Note: the PDK is modified. The flow below ran on ASAP7 with modified .lib files, in which the cells' delays, pin capacitances and power were randomly rescaled. The results are therefore not those of the original ASAP7. The other PDK files (.lef, .gds, wire RC) are unchanged.

$ cat config.mk
export PLATFORM = asap7
export DESIGN_NAME = div_ctrl
export DESIGN_NICKNAME = d
export VERILOG_FILES = /design/src/rtl/div_ctrl.sv
export SDC_FILE = /design/constraint.sdc
export NUM_CORES = 1
export LEC_CHECK = 0
export ABC_AREA = 1
export BUFFER_PORTS_ARGS = -buffer_cell BUFx2_ASAP7_75t_R
export CAP_MARGIN = 20
export CELL_PAD_IN_SITES_DETAIL_PLACEMENT = 1
export CELL_PAD_IN_SITES_GLOBAL_PLACEMENT = 2
export CORE_UTILIZATION = 36
export CORNER = TC
export DETAILED_ROUTE_END_ITERATION = 7
export PLACE_DENSITY_LB_ADDON = 0.2
export SETUP_SLACK_MARGIN = 40.0
export SLEW_MARGIN = 20
export SYNTH_ARGS = -nofsm -noshare
export SYNTH_HDL_FRONTEND = slang
export SYNTH_SLANG_ARGS = --single-unit
export TC_NLDM_LIB_FILES = /design/modified/asap7sc7p5t_AO_RVT_TT_nldm_211120.lib /design/modified/asap7sc7p5t_INVBUF_RVT_TT_nldm_220122.lib /design/modified/asap7sc7p5t_OA_RVT_TT_nldm_211120.lib /design/modified/asap7sc7p5t_SIMPLE_RVT_TT_nldm_211120.lib /design/modified/asap7sc7p5t_SEQ_RVT_TT_nldm_220123.lib
$ cat constraint.sdc
# times in ps, capacitances in fF
create_clock -name clk -period 260 [get_ports clk]
set_input_delay 13 -clock clk [delete_from_list [all_inputs] [get_ports clk]]
set_output_delay 13 -clock clk [all_outputs]
set_load 3 [all_outputs]
$ cat src/rtl/div_ctrl.sv
// div_ctrl: iterative 32-step restoring divider controller for the EXE stage.
// Owns the shared divider. It accepts one DIV/DIVU per handshake and holds the
// quotient (lo) and remainder (hi) until the HI/LO writer consumes them.
module div_ctrl #(
    parameter int STEPS = 32
) (
    input  logic        clk,
    input  logic        rst,
    input  logic        in_valid,
    input  logic        in_sign,
    input  logic [31:0] in_dividend,
    input  logic [31:0] in_divisor,
    input  logic        flush,
    output logic        div_allowin,
    output logic        busy,
    output logic        out_valid,
    input  logic        out_ready,
    output logic [31:0] out_lo,
    output logic [31:0] out_hi
);

    typedef enum logic [1:0] {IDLE, CALC, FIX, DONE} state_t;

    state_t      state;
    logic [4:0]  cnt;
    logic [32:0] rem;        // 33 bits so the shifted partial remainder never overflows
    logic [31:0] quo;
    logic [31:0] dvs;        // |divisor|
    logic [31:0] dvd_raw;    // original dividend, returned as remainder on divide-by-zero
    logic        q_neg;
    logic        r_neg;
    logic        dvs_zero;

    logic        accept;
    logic [32:0] rem_sh;
    logic [32:0] trial;
    logic [31:0] abs_dvd;
    logic [31:0] abs_dvs;

    assign div_allowin = (state == IDLE) || (state == DONE && out_ready);
    assign busy        = (state == CALC) || (state == FIX);
    assign out_valid   = (state == DONE);
    assign accept      = in_valid && div_allowin && !flush;

    // One restoring step: shift {rem,quo} left and try subtracting the divisor.
    always_comb begin
        rem_sh  = {rem[31:0], quo[31]};
        trial   = rem_sh - {1'b0, dvs};
        abs_dvd = (in_sign && in_dividend[31]) ? (~in_dividend + 32'd1) : in_dividend;
        abs_dvs = (in_sign && in_divisor[31])  ? (~in_divisor + 32'd1)  : in_divisor;
    end

    // Controller FSM and datapath registers; flush dominates everything but rst.
    always_ff @(posedge clk) begin
        if (rst) begin
            state    <= IDLE;
            cnt      <= '0;
            rem      <= '0;
            quo      <= '0;
            dvs      <= '0;
            dvd_raw  <= '0;
            q_neg    <= 1'b0;
            r_neg    <= 1'b0;
            dvs_zero <= 1'b0;
            out_lo   <= '0;
            out_hi   <= '0;
        end else if (flush) begin
            state <= IDLE;
        end else if (accept) begin
            // Accept covers both IDLE and the no-bubble DONE->CALC handoff.
            state    <= CALC;
            cnt      <= '0;
            rem      <= '0;
            quo      <= abs_dvd;
            dvs      <= abs_dvs;
            dvd_raw  <= in_dividend;
            q_neg    <= in_sign && (in_dividend[31] ^ in_divisor[31]);
            r_neg    <= in_sign && in_dividend[31];
            dvs_zero <= (in_divisor == 32'd0);
        end else begin
            case (state)
                CALC: begin
                    if (!trial[32]) begin
                        rem <= trial;
                        quo <= {quo[30:0], 1'b1};
                    end else begin
                        rem <= rem_sh;
                        quo <= {quo[30:0], 1'b0};
                    end
                    cnt <= cnt + 5'd1;
                    if (cnt == 5'(STEPS - 1)) state <= FIX;
                end
                FIX: begin
                    // Divide-by-zero result is architecturally fixed regardless of sign.
                    if (dvs_zero) begin
                        out_lo <= 32'hFFFF_FFFF;
                        out_hi <= dvd_raw;
                    end else begin
                        out_lo <= q_neg ? (~quo + 32'd1) : quo;
                        out_hi <= r_neg ? (~rem[31:0] + 32'd1) : rem[31:0];
                    end
                    state <= DONE;
                end
                DONE: begin
                    if (out_ready) state <= IDLE;
                end
                default: state <= IDLE;
            endcase
        end
    end

endmodule
$ cat asap7_excerpts/config.mk
# From asap7/config.mk (excerpt)
# A value set with ?= is a default, which the design's own settings replace.
export DONT_USE_CELLS          = *x1p*_ASAP7* *xp*_ASAP7*
export DONT_USE_CELLS          += SDF* ICG*
export PLACE_DENSITY ?= 0.60
export MIN_ROUTING_LAYER       ?= M2
export MIN_CLK_ROUTING_LAYER   ?= M4
export MAX_ROUTING_LAYER       ?= M7
$ cat asap7_excerpts/tech.lef
# From asap7/lef/asap7_tech_1x_201209.lef (excerpt)
LAYER M2
  TYPE ROUTING ;
  DIRECTION HORIZONTAL ;
  WIDTH 0.018 ;
  PITCH 0.045 0.036 ;
END M2
LAYER M3
  TYPE ROUTING ;
  DIRECTION VERTICAL ;
  PITCH 0.036 ;
  WIDTH 0.018 ;
END M3
LAYER M4
  TYPE ROUTING ;
  DIRECTION HORIZONTAL ;
  PITCH 0.048 ;
  WIDTH 0.024 ;
END M4
LAYER M5
  TYPE ROUTING ;
  DIRECTION VERTICAL ;
  PITCH 0.048 ;
  WIDTH 0.024 ;
END M5
LAYER M6
  TYPE ROUTING ;
  DIRECTION HORIZONTAL ;
  PITCH 0.064 ;
  WIDTH 0.032 ;
END M6
LAYER M7
  TYPE ROUTING ;
  DIRECTION VERTICAL ;
  PITCH 0.064 ;
  WIDTH 0.032 ;
  TYPE ROUTING ;
  DIRECTION VERTICAL ;
END M7
# From asap7/lef/asap7sc7p5t_28_R_1x_220121a.lef (excerpt)
SITE asap7sc7p5t
  CLASS CORE ;
  SIZE 0.054 BY 0.270 ;
END asap7sc7p5t
$ cat asap7_excerpts/setRC.tcl
# From asap7/setRC.tcl (excerpt)
# kohm/um and fF/um, for estimates until the routed wires are extracted.
set_layer_rc -layer M2 -resistance 4.62311E-02 -capacitance 1.84542E-01
set_layer_rc -layer M3 -resistance 3.63251E-02 -capacitance 1.53955E-01
set_layer_rc -layer M4 -resistance 2.03083E-02 -capacitance 1.89434E-01
set_layer_rc -layer M5 -resistance 1.93005E-02 -capacitance 1.71593E-01
set_layer_rc -layer M6 -resistance 1.18619E-02 -capacitance 1.76146E-01
set_layer_rc -layer M7 -resistance 1.25311E-02 -capacitance 1.47030E-01
set_wire_rc -signal -resistance 3.23151E-02 -capacitance 1.73323E-01
set_wire_rc -clock -resistance 5.13971E-02 -capacitance 1.44549E-01
$ cat asap7_excerpts/modified/cells.lib
/* modified .lib (not the original values) */
/* An excerpt, not the whole library; the values are the modified ones that the flow read. Cells:
   for some kinds of gate, the type with the most instances after synthesis of run 1. Some cells of
   the worst setup path after synthesis of run 1 are included. Some of that path's arcs have their
   delay table, with only the index points near the path's slews and loads. Of an arc's conditions,
   only those that set its delay on the path are kept. Further tables are examples, with their first
   few index points only. Units and nominal conditions, the same in each file, are given once. Other
   cells, attributes and tables are omitted. */
/* /design/modified/asap7sc7p5t_AO_RVT_TT_nldm_211120.lib (modified) */
library (asap7sc7p5t_AO_RVT_TT_nldm_211120) {
  delay_model : table_lookup;
  capacitive_load_unit (1,ff);
  leakage_power_unit : "1pW";
  time_unit : "1ps";
  voltage_unit : "1V";
  nom_voltage : 0.7;
  lu_table_template (delay_template_7x7_x1) {
    variable_1 : input_net_transition;
    variable_2 : total_output_net_capacitance;
  }
  power_lut_template (power_template_7x7_x1) {
    variable_1 : input_transition_time;
    variable_2 : total_output_net_capacitance;
  }
  cell (AO21x1_ASAP7_75t_R) {
    area : 0.08748;
    leakage_power () {
      value : 110.413;
    }
    pin (Y) {
      direction : output;
      function : "(A1 * A2) + (B)";
      max_capacitance : 46.08;
      internal_power () {
        related_pin : "B";
        when : "(!A1 * !A2)";
        rise_power (power_template_7x7_x1) {
          index_1 ("5, 10, 20");
          index_2 ("0.72, 1.44, 2.88");
          values ( \
            "0.0636754, 0.0662294, 0.0683204", \
            "0.0610546, 0.0634643, 0.0656321", \
            "0.0584867, 0.0605176, 0.0632533" \
          );
        }
      }
    }
    pin (A1) {
      direction : input;
      capacitance : 0.611627;
      rise_capacitance : 0.611627;
      fall_capacitance : 0.602227;
    }
    pin (A2) {
      direction : input;
      capacitance : 0.627022;
      rise_capacitance : 0.627022;
      fall_capacitance : 0.626571;
    }
    pin (B) {
      direction : input;
      capacitance : 0.627811;
      rise_capacitance : 0.620961;
      fall_capacitance : 0.627811;
    }
  }
  cell (AOI21x1_ASAP7_75t_R) {
    area : 0.11664;
    pin (Y) {
      direction : output;
      function : "(!A1 * !B) + (!A2 * !B)";
      max_capacitance : 23.04;
      timing () {
        related_pin : "A1";
        timing_sense : negative_unate;
        timing_type : combinational;
        cell_rise (delay_template_7x7_x1) {
          index_1 ("5, 10, 20");
          index_2 ("1.44, 2.88");
          values ( \
            "6.99446, 10.1292", \
            "7.68658, 10.8528", \
            "9.06944, 12.2416" \
          );
        }
      }
    }
    pin (A1) {
      direction : input;
      capacitance : 1.22377;
      rise_capacitance : 1.20871;
      fall_capacitance : 1.22377;
    }
    pin (A2) {
      direction : input;
      capacitance : 1.05962;
      rise_capacitance : 1.05962;
      fall_capacitance : 1.05871;
    }
    pin (B) {
      direction : input;
      capacitance : 1.24781;
      rise_capacitance : 1.24781;
      fall_capacitance : 1.24564;
    }
  }
}
/* /design/modified/asap7sc7p5t_INVBUF_RVT_TT_nldm_220122.lib (modified) */
library (asap7sc7p5t_INVBUF_RVT_TT_nldm_211120) {
  lu_table_template (delay_template_7x7_x1) {
    variable_1 : input_net_transition;
    variable_2 : total_output_net_capacitance;
  }
  cell (BUFx2_ASAP7_75t_R) {
    area : 0.0729;
    leakage_power () {
      value : 96.8625;
    }
    pin (Y) {
      direction : output;
      function : "A";
      max_capacitance : 92.16;
    }
    pin (A) {
      direction : input;
      capacitance : 0.721277;
      rise_capacitance : 0.721277;
      fall_capacitance : 0.72121;
    }
  }
  cell (BUFx6f_ASAP7_75t_R) {
    area : 0.1458;
    pin (Y) {
      direction : output;
      function : "A";
      max_capacitance : 184.32;
      timing () {
        related_pin : "A";
        timing_sense : positive_unate;
        timing_type : combinational;
        cell_fall (delay_template_7x7_x1) {
          index_1 ("10, 20, 40, 80");
          index_2 ("5.76, 11.52");
          values ( \
            "12.1611, 14.4592", \
            "14.3221, 16.6205", \
            "18.0574, 20.4356", \
            "23.2491, 25.7266" \
          );
        }
      }
    }
    pin (A) {
      direction : input;
      capacitance : 1.62387;
      rise_capacitance : 1.62228;
      fall_capacitance : 1.62387;
    }
  }
  cell (INVx1_ASAP7_75t_R) {
    area : 0.04374;
    leakage_power () {
      value : 39.9039;
    }
    pin (Y) {
      direction : output;
      function : "!A";
      max_capacitance : 46.08;
      timing () {
        related_pin : "A";
        timing_sense : negative_unate;
        timing_type : combinational;
        cell_fall (delay_template_7x7_x1) {
          index_1 ("40, 80");
          index_2 ("5.76, 11.52");
          values ( \
            "22.4314, 34.3392", \
            "30.1712, 43.5432" \
          );
        }
      }
    }
    pin (A) {
      direction : input;
      capacitance : 0.849301;
      rise_capacitance : 0.849301;
      fall_capacitance : 0.848916;
    }
  }
}
/* /design/modified/asap7sc7p5t_OA_RVT_TT_nldm_211120.lib (modified) */
library (asap7sc7p5t_OA_RVT_TT_nldm_211120) {
  lu_table_template (delay_template_7x7_x1) {
    variable_1 : input_net_transition;
    variable_2 : total_output_net_capacitance;
  }
  cell (OAI21x1_ASAP7_75t_R) {
    area : 0.11664;
    leakage_power () {
      value : 126.077;
    }
    pin (Y) {
      direction : output;
      function : "(!A1 * !A2) + (!B)";
      max_capacitance : 46.08;
      timing () {
        related_pin : "A2";
        timing_sense : negative_unate;
        timing_type : combinational;
        cell_fall (delay_template_7x7_x1) {
          index_1 ("10, 20");
          index_2 ("1.44, 2.88, 5.76, 11.52");
          values ( \
            "6.86732, 9.39955, 14.4031, 24.3784", \
            "8.23384, 10.89, 15.8931, 25.9027" \
          );
        }
      }
    }
    pin (A1) {
      direction : input;
      capacitance : 1.01228;
      rise_capacitance : 1.01228;
      fall_capacitance : 0.998316;
    }
    pin (A2) {
      direction : input;
      capacitance : 0.866772;
      rise_capacitance : 0.866772;
      fall_capacitance : 0.866704;
    }
    pin (B) {
      direction : input;
      capacitance : 1.13813;
      rise_capacitance : 1.13618;
      fall_capacitance : 1.13813;
    }
  }
}
/* /design/modified/asap7sc7p5t_SIMPLE_RVT_TT_nldm_211120.lib (modified) */
library (asap7sc7p5t_SIMPLE_RVT_TT_nldm_211120) {
  lu_table_template (delay_template_7x7_x1) {
    variable_1 : input_net_transition;
    variable_2 : total_output_net_capacitance;
  }
  power_lut_template (power_template_7x7_x1) {
    variable_1 : input_transition_time;
    variable_2 : total_output_net_capacitance;
  }
  cell (AND2x2_ASAP7_75t_R) {
    area : 0.08748;
    leakage_power () {
      value : 112.34;
    }
    pin (Y) {
      direction : output;
      function : "(A * B)";
      max_capacitance : 92.16;
      timing () {
        related_pin : "A";
        timing_sense : positive_unate;
        timing_type : combinational;
        cell_rise (delay_template_7x7_x1) {
          index_1 ("5, 10, 20");
          index_2 ("1.44, 2.88, 5.76");
          values ( \
            "13.5389, 16.0355, 20.373", \
            "14.3828, 16.8719, 21.2261", \
            "15.9913, 18.4761, 22.8192" \
          );
        }
      }
    }
    pin (A) {
      direction : input;
      capacitance : 0.45916;
      rise_capacitance : 0.45916;
      fall_capacitance : 0.446598;
    }
    pin (B) {
      direction : input;
      capacitance : 0.500006;
      rise_capacitance : 0.499724;
      fall_capacitance : 0.500006;
    }
  }
  cell (FAx1_ASAP7_75t_R) {
    area : 0.20412;
    pin (CON) {
      direction : output;
      function : "(!A * !B) + (!A * !CI) + (!B * !CI)";
      max_capacitance : 46.08;
      timing () {
        related_pin : "A";
        timing_sense : negative_unate;
        timing_type : combinational;
        when : "(B * !CI)";
        cell_rise (delay_template_7x7_x1) {
          index_1 ("10, 20, 40");
          index_2 ("0.72, 1.44, 2.88");
          values ( \
            "15.7858, 20.1012, 28.5933", \
            "17.9577, 22.2677, 30.7936", \
            "21.8365, 26.3186, 34.8898" \
          );
        }
      }
    }
    pin (SN) {
      direction : output;
      function : "(A * B * !CI) + (A * !B * CI) + (!A * B * CI) + (!A * !B * !CI)";
      max_capacitance : 46.08;
    }
    pin (A) {
      direction : input;
      capacitance : 2.22889;
      rise_capacitance : 2.22441;
      fall_capacitance : 2.22889;
    }
    pin (B) {
      direction : input;
      capacitance : 2.43599;
      rise_capacitance : 2.43495;
      fall_capacitance : 2.43599;
    }
    pin (CI) {
      direction : input;
      capacitance : 1.82324;
      rise_capacitance : 1.82061;
      fall_capacitance : 1.82324;
    }
  }
  cell (MAJx2_ASAP7_75t_R) {
    area : 0.13122;
    leakage_power () {
      value : 261.533;
    }
    pin (Y) {
      direction : output;
      function : "(A * B) + (A * C) + (B * C)";
      max_capacitance : 92.16;
    }
    pin (A) {
      direction : input;
      capacitance : 0.729094;
      rise_capacitance : 0.72865;
      fall_capacitance : 0.729094;
    }
    pin (B) {
      direction : input;
      capacitance : 1.37581;
      rise_capacitance : 1.3649;
      fall_capacitance : 1.37581;
    }
    pin (C) {
      direction : input;
      capacitance : 1.16999;
      rise_capacitance : 1.16999;
      fall_capacitance : 1.16898;
    }
  }
  cell (NAND2x1_ASAP7_75t_R) {
    area : 0.08748;
    leakage_power () {
      value : 97.622;
    }
    pin (Y) {
      direction : output;
      function : "(!A) + (!B)";
      max_capacitance : 46.08;
      timing () {
        related_pin : "A";
        timing_sense : negative_unate;
        timing_type : combinational;
        cell_rise (delay_template_7x7_x1) {
          index_1 ("5, 10, 20");
          index_2 ("0.72, 1.44");
          values ( \
            "8.19791, 10.5396", \
            "9.55307, 11.9717", \
            "12.4431, 14.8161" \
          );
        }
      }
    }
    pin (A) {
      direction : input;
      capacitance : 1.36645;
      rise_capacitance : 1.36645;
      fall_capacitance : 1.31648;
    }
    pin (B) {
      direction : input;
      capacitance : 1.36666;
      rise_capacitance : 1.3646;
      fall_capacitance : 1.36666;
    }
  }
  cell (NOR2x1_ASAP7_75t_R) {
    area : 0.08748;
    leakage_power () {
      value : 97.6547;
    }
    pin (Y) {
      direction : output;
      function : "(!A * !B)";
      max_capacitance : 46.08;
      timing () {
        related_pin : "A";
        timing_sense : negative_unate;
        timing_type : combinational;
        cell_fall (delay_template_7x7_x1) {
          index_1 ("40, 80");
          index_2 ("0.72, 1.44");
          values ( \
            "13.9441, 16.9322", \
            "18.8545, 22.6445" \
          );
        }
      }
    }
    pin (A) {
      direction : input;
      capacitance : 1.04141;
      rise_capacitance : 1.00229;
      fall_capacitance : 1.04141;
    }
    pin (B) {
      direction : input;
      capacitance : 1.05787;
      rise_capacitance : 1.05787;
      fall_capacitance : 1.0553;
    }
  }
  cell (OR3x1_ASAP7_75t_R) {
    area : 0.08748;
    leakage_power () {
      value : 84.9564;
    }
    pin (Y) {
      direction : output;
      function : "(A) + (B) + (C)";
      max_capacitance : 46.08;
      timing () {
        related_pin : "A";
        timing_sense : positive_unate;
        timing_type : combinational;
        cell_rise (delay_template_7x7_x1) {
          index_1 ("5, 10, 20");
          index_2 ("0.72, 1.44, 2.88");
          values ( \
            "9.44634, 11.6191, 15.7483", \
            "10.6361, 12.8048, 16.9405", \
            "12.6773, 14.8513, 18.9915" \
          );
        }
      }
    }
    pin (A) {
      direction : input;
      capacitance : 0.751216;
      rise_capacitance : 0.751216;
      fall_capacitance : 0.748553;
    }
    pin (B) {
      direction : input;
      capacitance : 0.702389;
      rise_capacitance : 0.688014;
      fall_capacitance : 0.702389;
    }
    pin (C) {
      direction : input;
      capacitance : 0.702752;
      rise_capacitance : 0.687036;
      fall_capacitance : 0.702752;
    }
  }
  cell (XOR2x2_ASAP7_75t_R) {
    area : 0.16038;
    leakage_power () {
      value : 222.544;
    }
    pin (Y) {
      direction : output;
      function : "(A * !B) + (!A * B)";
      max_capacitance : 92.16;
      timing () {
        related_pin : "A";
        timing_sense : negative_unate;
        timing_type : combinational;
        when : "B";
        cell_fall (delay_template_7x7_x1) {
          index_1 ("20, 40");
          index_2 ("2.88, 5.76, 11.52");
          values ( \
            "26.7918, 30.9234, 38.6149", \
            "29.9448, 34.1045, 41.7535" \
          );
        }
      }
      internal_power () {
        related_pin : "B";
        when : "!A";
        rise_power (power_template_7x7_x1) {
          index_1 ("5, 10, 20");
          index_2 ("1.44, 2.88");
          values ( \
            "0.154486, 0.159317", \
            "0.1523, 0.157398", \
            "0.150125, 0.154665" \
          );
        }
      }
    }
    pin (A) {
      direction : input;
      capacitance : 0.837962;
      rise_capacitance : 0.763624;
      fall_capacitance : 0.837962;
    }
    pin (B) {
      direction : input;
      capacitance : 0.884548;
      rise_capacitance : 0.884548;
      fall_capacitance : 0.877547;
    }
  }
}
/* /design/modified/asap7sc7p5t_SEQ_RVT_TT_nldm_220123.lib (modified) */
library (asap7sc7p5t_SEQ_RVT_TT_nldm_220123) {
  lu_table_template (delay_template_7x7) {
    variable_1 : input_net_transition;
    variable_2 : total_output_net_capacitance;
  }
  power_lut_template (passive_power_template_7x1) {
    variable_1 : input_transition_time;
  }
  cell (DFFHQNx1_ASAP7_75t_R) {
    area : 0.2916;
    leakage_power () {
      value : 296.361;
    }
    pin (QN) {
      direction : output;
      function : "IQN";
      max_capacitance : 46.08;
      timing () {
        related_pin : "CLK";
        timing_sense : non_unate;
        timing_type : rising_edge;
        cell_rise (delay_template_7x7) {
          index_1 ("5, 10, 20");
          index_2 ("2.88, 5.76");
          values ( \
            "55.5163, 67.8923", \
            "57.1279, 69.5022", \
            "60.1585, 72.534" \
          );
        }
      }
    }
    pin (CLK) {
      direction : input;
      capacitance : 0.588673;
      rise_capacitance : 0.588339;
      fall_capacitance : 0.588673;
      internal_power () {
        when : "(!D * !QN)";
        fall_power (passive_power_template_7x1) {
          index_1 ("5, 10");
          values ( \
            "0.476285, 0.473436" \
          );
        }
      }
    }
    pin (D) {
      direction : input;
      capacitance : 0.692939;
      rise_capacitance : 0.692939;
      fall_capacitance : 0.689075;
    }
    ff (IQN,IQNN) {
      clocked_on : "CLK";
      next_state : "!D";
    }
  }
}
Results with the modified .lib:
Use of the excerpt's cells after synthesis of run 1
{ "synth_cell_usage": {"columns": ["lib_cell", "count", "area_um2"], "rows": [
  ["INVx1", 277, 12.116],
  ["AO21x1", 245, 21.433],
  ["AOI21x1", 224, 26.127],
  ["DFFHQNx1", 202, 58.903],
  ["NAND2x1", 128, 11.197],
  ["BUFx2", 111, 8.092],
  ["OAI21x1", 109, 12.714],
  ["AND2x2", 104, 9.098],
  ["XOR2x2", 86, 13.793],
  ["NOR2x1", 80, 6.998],
  ["OR3x1", 16, 1.400],
  ["BUFx6f", 2, 0.292],
  ["MAJx2", 2, 0.262],
  ["FAx1", 1, 0.204],
  ["types not in the excerpt (21)", 357, 42.559],
  ["all cells", 1944, 225.188]
]} }

Slew, load and delay along the worst setup path after synthesis of run 1
No wires, ideal clock.
{ "synth_launch": {"kind": "flip-flop to flip-flop", "launch_clock_arrival_ps": 0.0} }
{ "synth_path_arcs": {"columns": ["lib_cell", "arc", "edge_in_out", "in_slew_ps", "load_cap_fF", "cell_delay_ps"], "rows": [
  ["DFFHQNx1", "CLK -> QN", "rise -> rise", 0.0, 4.35, 60.2],
  ["INVx1", "A -> Y", "rise -> fall", 45.7, 5.95, 23.9],
  ["FAx1", "A -> CON", "fall -> rise", 30.2, 1.89, 27.0],
  ["NOR2x1", "A -> Y", "rise -> fall", 41.4, 0.50, 13.2],
  ["OA21x2", "A1 -> Y", "fall -> fall", 12.7, 3.12, 18.2],
  ["AOI21x1", "A1 -> Y", "fall -> rise", 10.4, 2.50, 10.1],
  ["OAI21x1", "A2 -> Y", "rise -> fall", 15.7, 2.92, 10.3],
  ["AOI21x1", "A2 -> Y", "fall -> rise", 14.6, 4.45, 15.1],
  ["XOR2x2", "A -> Y", "rise -> fall", 24.8, 10.66, 38.2],
  ["BUFx6f", "A -> Y", "fall -> fall", 33.5, 10.01, 18.6],
  ["AOI21x1", "A2 -> Y", "fall -> rise", 10.2, 1.14, 7.3],
  ["OAI21x1", "B -> Y", "rise -> fall", 12.3, 1.06, 7.0],
  ["AOI21x1", "A2 -> Y", "fall -> rise", 8.0, 0.69, 6.0]
]} }
{ "synth_capture": {"t_arrival_ps": 255.1, "required_time_ps": 241.4, "slack_ps": -13.7} }

Results with the modified .lib:
==> results of run 1 <==
[registers in the layout, summed over array words and instances, names as in the netlist]
name	flops
state	2
out_hi	32
dvd_raw	32
r_neg	1
rem	32
cnt	5
dvs_zero	1
quo	32
dvs	32
q_neg	1
out_lo	32
[per-stage QoR]
step | power (mW) | setup slack, ps | hold WS, ps
finish | 2.04 | 8.42 | 2.36
global route | 2.11 | 1.54 | 0.509
CTS | 2.04 | 11.3 | 0.0373
detailed placement | 1.38 | 2.20 | 27.5
global placement | 1.37 | 2.52 | 27.4
floorplan | 1.28 | -5.45 | 13.1
[timing repair]
action                                 CTS  global route
setup endpoints to repair              107           107
gates resized for setup                 30            27
hold buffers                           179             1
setup buffers                           30            21
pin swaps                               36            32
cloned                                   3             3
endpoints found under the hold margin  113             1
[cell families (layout without fill, tap and decap cells)]
| logic type | count (synthesis) | after routing | share of synthesized area (%) |
|---|---|---|---|
| AO/OA/AOI/OAI | 739 | 739 | 35.8 |
| flip-flops | 202 | 202 | 26.2 |
| adder cells (fa/ha/maj) | 3 | 3 | 0.207 |
| XOR/XNOR | 125 | 125 | 9.01 |
| AND/OR/NAND/NOR | 482 | 482 | 19.6 |
| buffers and inverters | 393 | 785 | 9.22 |
[worst max-delay path by stage]
stage                     startpoint          to  slack (ps)  depth (start not counted)
after detailed placement      quo[0]  out_lo[31]           2                          9
after CTS                     dvs[0]     rem[28]          11                         13
after global routing          dvs[0]     rem[12]           2                         13
final                        dvs[25]      rem[3]           8                         11
after global placement        quo[0]  out_lo[31]           3                          9
after floorplan              rem[17]     rem[30]          -5                         11
[per-layer routing]
metal,global-route usage (%),vias to the layer above
M7,0,-
M6,0,0
M5,1.36,4
M4,1.29,114
M3,22.0,593
M2,26.0,10600
M1,-,7184
[report_power, final]
part           total [mW]  internal (mW)  switching, mW
clock network       0.613          0.207          0.406
logic               0.584          0.208          0.376
registers           0.841          0.805         0.0366
total                2.04           1.22          0.819
[cell usage in the layout (no fill, tap or decap), types with 22 or more instances in the layout]
cell	instances
BUFx2	319
AOI21x1	224
AND2x2	98
DFFHQNx1	198
OA211x2	25
NAND2x1	124
XOR2x2	86
XNOR2x2	22
INVx1	269
AND3x1	80
OA21x2	80
NOR2x1	78
BUFx3	145
OAI21x1	109
AO21x1	239
[layout make-up]
type	instances	area share [%]
Inverter	277	4.58
Clock buffer	17	1.54
Multi-Input combinational cell	1349	55.0
Clock inverter	4	0.0924
Timing Repair Buffer	487	14.9
Tap cell	184	2.00
Sequential cell	202	22.0
[critical path: stages (launching register included)]
cell	delay (ps)
DFFHQNx1	54
XNOR2x2	37
NAND2x2	17
NOR2x2	14
NAND2x2	14
NOR2x2	11
AOI21x1	11
XOR2x2	34
BUFx10	19
AOI21x1	7
OAI21x1	7
AOI21x1	7
==> results.sh, run 1 <==
export IMPL_place_inst=2262
export IMPL_max_cap_violations=0
export IMPL_diodes=0
export IMPL_die_h_um=27.0
export IMPL_ys_types=35
export IMPL_relSlewSlack_pct=58.8
export IMPL_multiInputGateArea_sq_um=147
export IMPL_synth_top_area_share_pct=26.2
export IMPL_hold_violations=0
export IMPL_ant_nets=0
export IMPL_grt_usage_pct=10.5
export IMPL_hold_depth=6
export IMPL_whs_endpoint="quo[14]"
export IMPL_drtIter0Drc=264
export IMPL_die_area_sq_um=730
export IMPL_fin_util_pct=43.3
export IMPL_drt_total_wl_um=6530
export IMPL_clock_sinks=202
export IMPL_viasPerCell=7.32
export IMPL_core_sq_um=620
export IMPL_numCtsBuffers=13
export IMPL_rows=92
export IMPL_synth_warnings=1
export IMPL_final_max_slew_viol_count=0
export IMPL_status="complete, no violations"
export IMPL_rsz0062_at_grt="yes"
export IMPL_regToRegStartpoint="dvs[25]"
export IMPL_synth_area_leader_cell="DFFHQNx1"
export IMPL_fin_tns_setup_ps=0
export IMPL_worst_slew_pin_slew_ps=132
export IMPL_hpwl_um=4970
export IMPL_wl_m4_um=307
export IMPL_cp_max_fo=5
export IMPL_portBuffers=136
export IMPL_initial_core_util_pct=36.3
export IMPL_routabilityCongestion=0.588
export IMPL_ys_top_cells_by_count="INVx1, AO21x1, AOI21x1, DFFHQNx1, NAND2x1"
export IMPL_path_clk_slew_ps=15
export IMPL_drt_first_pass_iters=3
export IMPL_peakVddDrop_uv=5580
export IMPL_wire_per_inst_um=2.59
export IMPL_cts_tree="built"
export IMPL_h_tree_depth=1
export IMPL_ff2ff_path_depth=11
export IMPL_drive_above_1_share_pct=38.9
export IMPL_syn_avg_cell_area_sq_um=0.116
export IMPL_fill_cells=4208
export IMPL_hold_path_startpoint="in_dividend[14]"
export IMPL_synthArstFlopShare_pct=0
export IMPL_yosysMostFrequentCell="INVx1"
export IMPL_critPathCaptureType="register"
export IMPL_vias=18400
export IMPL_setup_viol=0
export IMPL_skew_ps=6.08
export IMPL_reg2reg_slack_ps=8
export IMPL_timing_final_crit_period_ps=252
export IMPL_grt_max_degree=53
export IMPL_io_pins=137
export IMPL_p_per_area_mw_per_mm2=7600
export IMPL_holdCritPathClass="input port to register"
export IMPL_routed_wl_m3_um=3220
export IMPL_period_share_pct=96.8
export IMPL_die_w_um=27.0
export IMPL_syn_inst=1944
export IMPL_yosysSeqAreaShare_pct=26.2
export IMPL_max_freq_mhz=3970
export IMPL_synth_nets=2015
export IMPL_seq_area_sq_um=59.0
export IMPL_placed_area_sq_um=243
export IMPL_r2r_end="rem[3]"
export IMPL_leakagePower_nw=251
export IMPL_startpoint_type="register"
export IMPL_critical_path_class="register to register"
export IMPL_m2Wirelength_um=2880
export IMPL_synthToLayoutAreaGrowth_pct=19.1
export IMPL_ys_dominant_reg_cell="DFFHQNx1"
export IMPL_final_cell_area_sq_um=268
export IMPL_arrival_ps=289
export IMPL_grt_pass1_vias=17500
export IMPL_fin_nets=2401
export IMPL_grt_overflow_total=0
export IMPL_synthTopCellsByArea="DFFHQNx1, AOI21x1, AO21x1"
export IMPL_clkLatencyLatePin_ps=53
export IMPL_final_cell_count_no_fill=2520
export IMPL_critPathRequiredTime_ps=298
export IMPL_ys_seq_elements=202
export IMPL_clockBufferDepth=3
export IMPL_syn_area_sq_um=225
export IMPL_root_buffer="BUFx8"
export IMPL_grt_pass1_wl_um=9770
export IMPL_route_detailed_drc=0
No activity file was read; power rests on OpenSTA's default activity.
==> run 2: changes to the inputs <==
- CORE_ASPECT_RATIO: default -> 0.9
Results with the modified .lib:
==> results.sh, run 2 (synthesis results as in run 1) <==
export IMPL_rsz0062_at_grt="yes"
export IMPL_slowest_stage="DFFHQNx1"
export IMPL_ant_nets=0
export IMPL_crit_chain="INVx1, NAND2x1, FAx1, NOR2x1, OA21x2, AOI21x1, OAI21x1, AOI21x1, XOR2x2, BUFx6f, AOI21x1, OAI21x1, AOI21x1"
export IMPL_grt_usage_pct=10.7
export IMPL_timing_hold_ws_ps=1.74
export IMPL_cts_tree="built"
export IMPL_worst_slew_pin_slew_ps=126
export IMPL_clock_sinks=202
export IMPL_root_buffer="BUFx8"
export IMPL_p_per_area_mw_per_mm2=7700
export IMPL_core_sq_um=618
export IMPL_fin_tns_setup_ps=0
export IMPL_max_cap_violations=0
export IMPL_crit_top_cell="AOI21x1"
export IMPL_wire_per_inst_um=2.66
export IMPL_path_clk_slew_ps=15
export IMPL_power_total_mw=2.09
export IMPL_diodes=0
export IMPL_startpoint_type="register"
export IMPL_viasPerCell=7.38
export IMPL_dp_slack_ps=5.07
export IMPL_vias=18900
export IMPL_setup_viol=0
export IMPL_critical_path_top_delay_family="compound AO/OA/AOI/OAI gates"
export IMPL_numCtsBuffers=13
export IMPL_die_area_sq_um=730
export IMPL_max_freq_mhz=4070
export IMPL_cp_max_fo=16
export IMPL_arrival_ps=284
export IMPL_timing_final_crit_period_ps=246
export IMPL_crit_buf_inv=2
export IMPL_h_tree_depth=1
export IMPL_critPathRequiredTime_ps=298
export IMPL_setup_ws_ps=14.0
export IMPL_drt_first_pass_iters=4
export IMPL_fill_cells=4198
export IMPL_grt_pass1_wl_um=9910
export IMPL_holdCritPathClass="input port to register"
export IMPL_routabilityCongestion=0.594
export IMPL_period_share_pct=94.6
export IMPL_clockBufferDepth=3
export IMPL_layout_commonest_cell="BUFx2"
export IMPL_relSlewSlack_pct=60.5
export IMPL_critical_path_class="register to register"
export IMPL_initial_core_util_pct=36.5
export IMPL_grt_pass1_vias=17700
export IMPL_synthToLayoutAreaGrowth_pct=20.4
export IMPL_final_max_slew_viol_count=0
export IMPL_final_cell_mix="BUFx2, INVx1, AO21x1"
export IMPL_leakagePower_nw=253
export IMPL_grt_overflow_total=0
export IMPL_status="complete, no violations"
export IMPL_grt_max_degree=63
export IMPL_slowest_delay_ps=51
export IMPL_die_h_um=25.7
export IMPL_hpwl_um=5100
export IMPL_die_w_um=28.4
export IMPL_skew_ps=6.94
export IMPL_rows=87
export IMPL_io_pins=137
export IMPL_route_detailed_drc=0
export IMPL_critPathCaptureType="register"
export IMPL_peakVddDrop_uv=3860
export IMPL_drtIter0Drc=227
export IMPL_hold_violations=0
export IMPL_clkLatencyLatePin_ps=53
export IMPL_fin_nets=2403
export IMPL_drive_above_1_share_pct=39.0
export IMPL_portBuffers=136
export IMPL_drt_total_wl_um=6810
run 2: changes by cell type in the layout (fill, tap and decap cells not counted), sizes merged:
cell,previous run,this run
INV,281,279
BUF,504,507
AND3,91,92
run 2: cell type report:
class | instances | area (sq um) | share of cell area (%)
Timing Repair Buffer | 487 | 40.3 | 14.9
Sequential cell | 202 | 59.0 | 21.8
Multi-Input combinational cell | 1350 | 148 | 54.7
Tap cell | 218 | 6.36 | 2.35
Inverter | 277 | 12.3 | 4.54
Clock inverter | 1 | 0.117 | 0.0430
Timing Repair inverter | 1 | 0.0583 | 0.0215
Clock buffer | 20 | 4.75 | 1.75
run 2: final timing paths:
path	start	end	slack, ps	depth (start not counted)
worst max-delay path	dvs[0]	rem[5]	14	13
worst min-delay path	in_dividend[19]	quo[19]	2	5
worst max register to register	dvs[0]	rem[5]	14	13
worst min register to register	dvd_raw[5]	dvd_raw[5]	45	1
run 2: timing repair:
action                                  CTS  global route
setup buffers                            30            21
endpoints found under the hold margin   106             1
endpoints found under the setup margin  108           111
pin swaps                                27            29
hold buffers                            173             1
gates cloned                              1             8
gates resized for setup                  30            41
run 2: layer usage:
metal | part of all wire [%] | global-route usage, % | wire length, um | vias to the layer above
M7 | 0 | 0 | 0 | -
M6 | 0 | 0 | 0 | 0
M5 | 2.0 | 1.51 | 134 | 2
M4 | 6.7 | 1.83 | 456 | 109
M3 | 46 | 21.1 | 3160 | 799
M2 | 45 | 27.7 | 3060 | 10800
M1 | - | - | - | 7194
run 2: worst min-delay path, cell delays in order:
cell	delay, ps
BUFx2	9
BUFx2	13
BUFx2	13
NAND3x1	11
AOI21x1	5
run 2: metrics by stage:
| step | util, % | area (sq um) | cells |
|---|---|---|---|
| floorplan | - | 226 | 1944 |
| global placement | 39.6 | 245 | 2301 |
| detailed placement | 39.6 | 245 | 2301 |
| CTS | 43.2 | 267 | 2526 |
| global route | 43.9 | 271 | 2556 |
| finish | 43.9 | 271 | 2556 |
run 2: power by group:
group          switching [mW]  leakage (nW)  internal, mW
Clock                   0.415          5.20         0.234
Combinational           0.385           190         0.211
Sequential             0.0355          58.0         0.805
Total                   0.835           253          1.25
==> run 3: changes to the inputs <==
- CORE_ASPECT_RATIO: 0.9 -> 0.8
Results with the modified .lib:
==> results.sh, run 3 (synthesis results as in run 1) <==
export IMPL_status="finished with violations"
export IMPL_violations="negative hold slack"
export IMPL_cp_max_fo=8
export IMPL_final_cell_count_no_fill=2559
export IMPL_crit_chain="INVx1, NAND2x1, FAx1, NOR2x1, OA21x2, AOI21x1, OAI21x1, AOI21x1, XOR2x2, BUFx6f, AOI21x1, OAI21x1, AOI21x1"
export IMPL_rows=82
export IMPL_diodes=0
export IMPL_period_share_pct=99.2
export IMPL_slowest_delay_ps=53
export IMPL_max_cap_violations=0
export IMPL_critPathRequiredTime_ps=295
export IMPL_final_max_slew_viol_count=0
export IMPL_timing_hold_ws_ps=-0.406
export IMPL_power_total_mw=2.10
export IMPL_holdCritPathClass="input port to register"
export IMPL_arrival_ps=293
export IMPL_die_h_um=24.4
export IMPL_ant_nets=0
export IMPL_reg2reg_slack_ps=2
export IMPL_ff2ff_path_depth=13
export IMPL_core_sq_um=618
export IMPL_synthToLayoutAreaGrowth_pct=21.4
export IMPL_worst_path_stages=13
export IMPL_startpoint_type="register"
export IMPL_crit_top_cell="AOI21x1"
export IMPL_final_cell_mix="BUFx2, INVx1, AO21x1"
export IMPL_drt_first_pass_iters=4
export IMPL_rsz0062_at_grt="yes"
export IMPL_grt_pass1_wl_um=9910
export IMPL_drive_above_1_share_pct=39.7
export IMPL_viasPerCell=7.37
export IMPL_die_area_sq_um=730
export IMPL_hpwl_um=5060
export IMPL_drtIter0Drc=228
export IMPL_slowest_stage="DFFHQNx1"
export IMPL_numCtsBuffers=13
export IMPL_path_clk_slew_ps=16
export IMPL_crit_start="dvs[0]"
export IMPL_fin_util_pct=44.2
export IMPL_fill_cells=4202
export IMPL_critical_path_top_delay_family="compound AO/OA/AOI/OAI gates"
export IMPL_initial_core_util_pct=36.4
export IMPL_clockBufferDepth=3
export IMPL_setup_viol=0
export IMPL_drt_total_wl_um=6740
export IMPL_critical_path_class="register to register"
export IMPL_worst_slew_pin_slew_ps=239
export IMPL_setup_ws_ps=2.07
export IMPL_routabilityCongestion=0.590
export IMPL_grt_max_degree=70
export IMPL_cts_tree="built"
export IMPL_hold_violations=1
export IMPL_regToRegStartpoint="dvs[0]"
export IMPL_timing_final_crit_period_ps=258
export IMPL_fin_nets=2419
export IMPL_root_buffer="BUFx8"
export IMPL_grt_usage_pct=10.8
export IMPL_io_pins=137
export IMPL_leakagePower_nw=257
export IMPL_r2r_end="rem[26]"
export IMPL_relSlewSlack_pct=25.2
export IMPL_peakVddDrop_uv=3850
export IMPL_max_freq_mhz=3880
export IMPL_vias=18900
export IMPL_clock_sinks=202
export IMPL_endpoint="rem[26]"
export IMPL_crit_buf_inv=2
export IMPL_place_inst=2288
export IMPL_wire_per_inst_um=2.63
export IMPL_portBuffers=136
export IMPL_critPathCaptureType="register"
export IMPL_skew_ps=6.57
export IMPL_route_detailed_drc=0
export IMPL_clkLatencyLatePin_ps=54
export IMPL_h_tree_depth=1
export IMPL_die_w_um=30.0
export IMPL_grt_pass1_vias=17800
export IMPL_grt_overflow_total=0
export IMPL_dp_slack_ps=-0.561
export IMPL_layout_commonest_cell="BUFx2"
export IMPL_p_per_area_mw_per_mm2=7670
-- run 3: per-stage QoR --
step | area, sq um | TNS, ps
finish | 273 | 0
global route | 273 | -26.2
CTS | 267 | 0
detailed placement | 245 | -1.02
global placement | 245 | 0
floorplan | 226 | -21.4
-- run 3: what timing repair did --
action,in CTS,in global routing
pin swaps,38,48
cloned,4,5
hold endpoints to repair,102,7
setup buffers,47,24
endpoints found under the setup margin,166,101
resized for setup,35,58
hold buffers,165,6
-- run 3: worst min path at each step --
stage	startpoint	end	slack (ps)	cells after the start
2_1_floorplan	in_dividend[0]	dvd_raw[0]	13	1
3_3_place_gp	flush	state[1]	28	3
3_5_place_dp	flush	state[1]	28	3
4_1_cts	in_dividend[21]	dvd_raw[21]	0.09	5
5_1_grt	in_dividend[14]	quo[14]	0.2	6
6_report	in_sign	quo[31]	-0.4	6
-- run 3: worst min-delay path, stage by stage --
cell and delay [ps]:
BUFx2 8, BUFx2 11, BUFx2 12, INVx1 6, OAI21x1 8, AOI21x1 5
-- run 3: layout make-up --
type | instances | area (sq um) | area share, %
inverters | 277 | 12.3 | 4.51
repair buffers | 503 | 43.1 | 15.8
flip-flops and latches | 202 | 59.0 | 21.6
well taps | 206 | 6.01 | 2.20
clock inverters | 3 | 0.190 | 0.0693
clock buffers | 17 | 4.62 | 1.69
multi-input cells | 1351 | 148 | 54.2
-- run 3: metal layers --
metal	global-route usage, %	up-vias	wire length, um
M7	0	-	0
M1	-	7223	-
M6	0	0	0
M3	21.3	752	3160
M5	1.39	0	137
M4	1.60	120	397
M2	27.8	10800	3040
-- run 3: where the power goes --
part | total (mW) | leakage [nW] | switching (mW) | internal, mW
clock | 0.650 | 5.22 | 0.417 | 0.233
sequential | 0.839 | 58.0 | 0.0349 | 0.804
combinational | 0.608 | 194 | 0.387 | 0.221
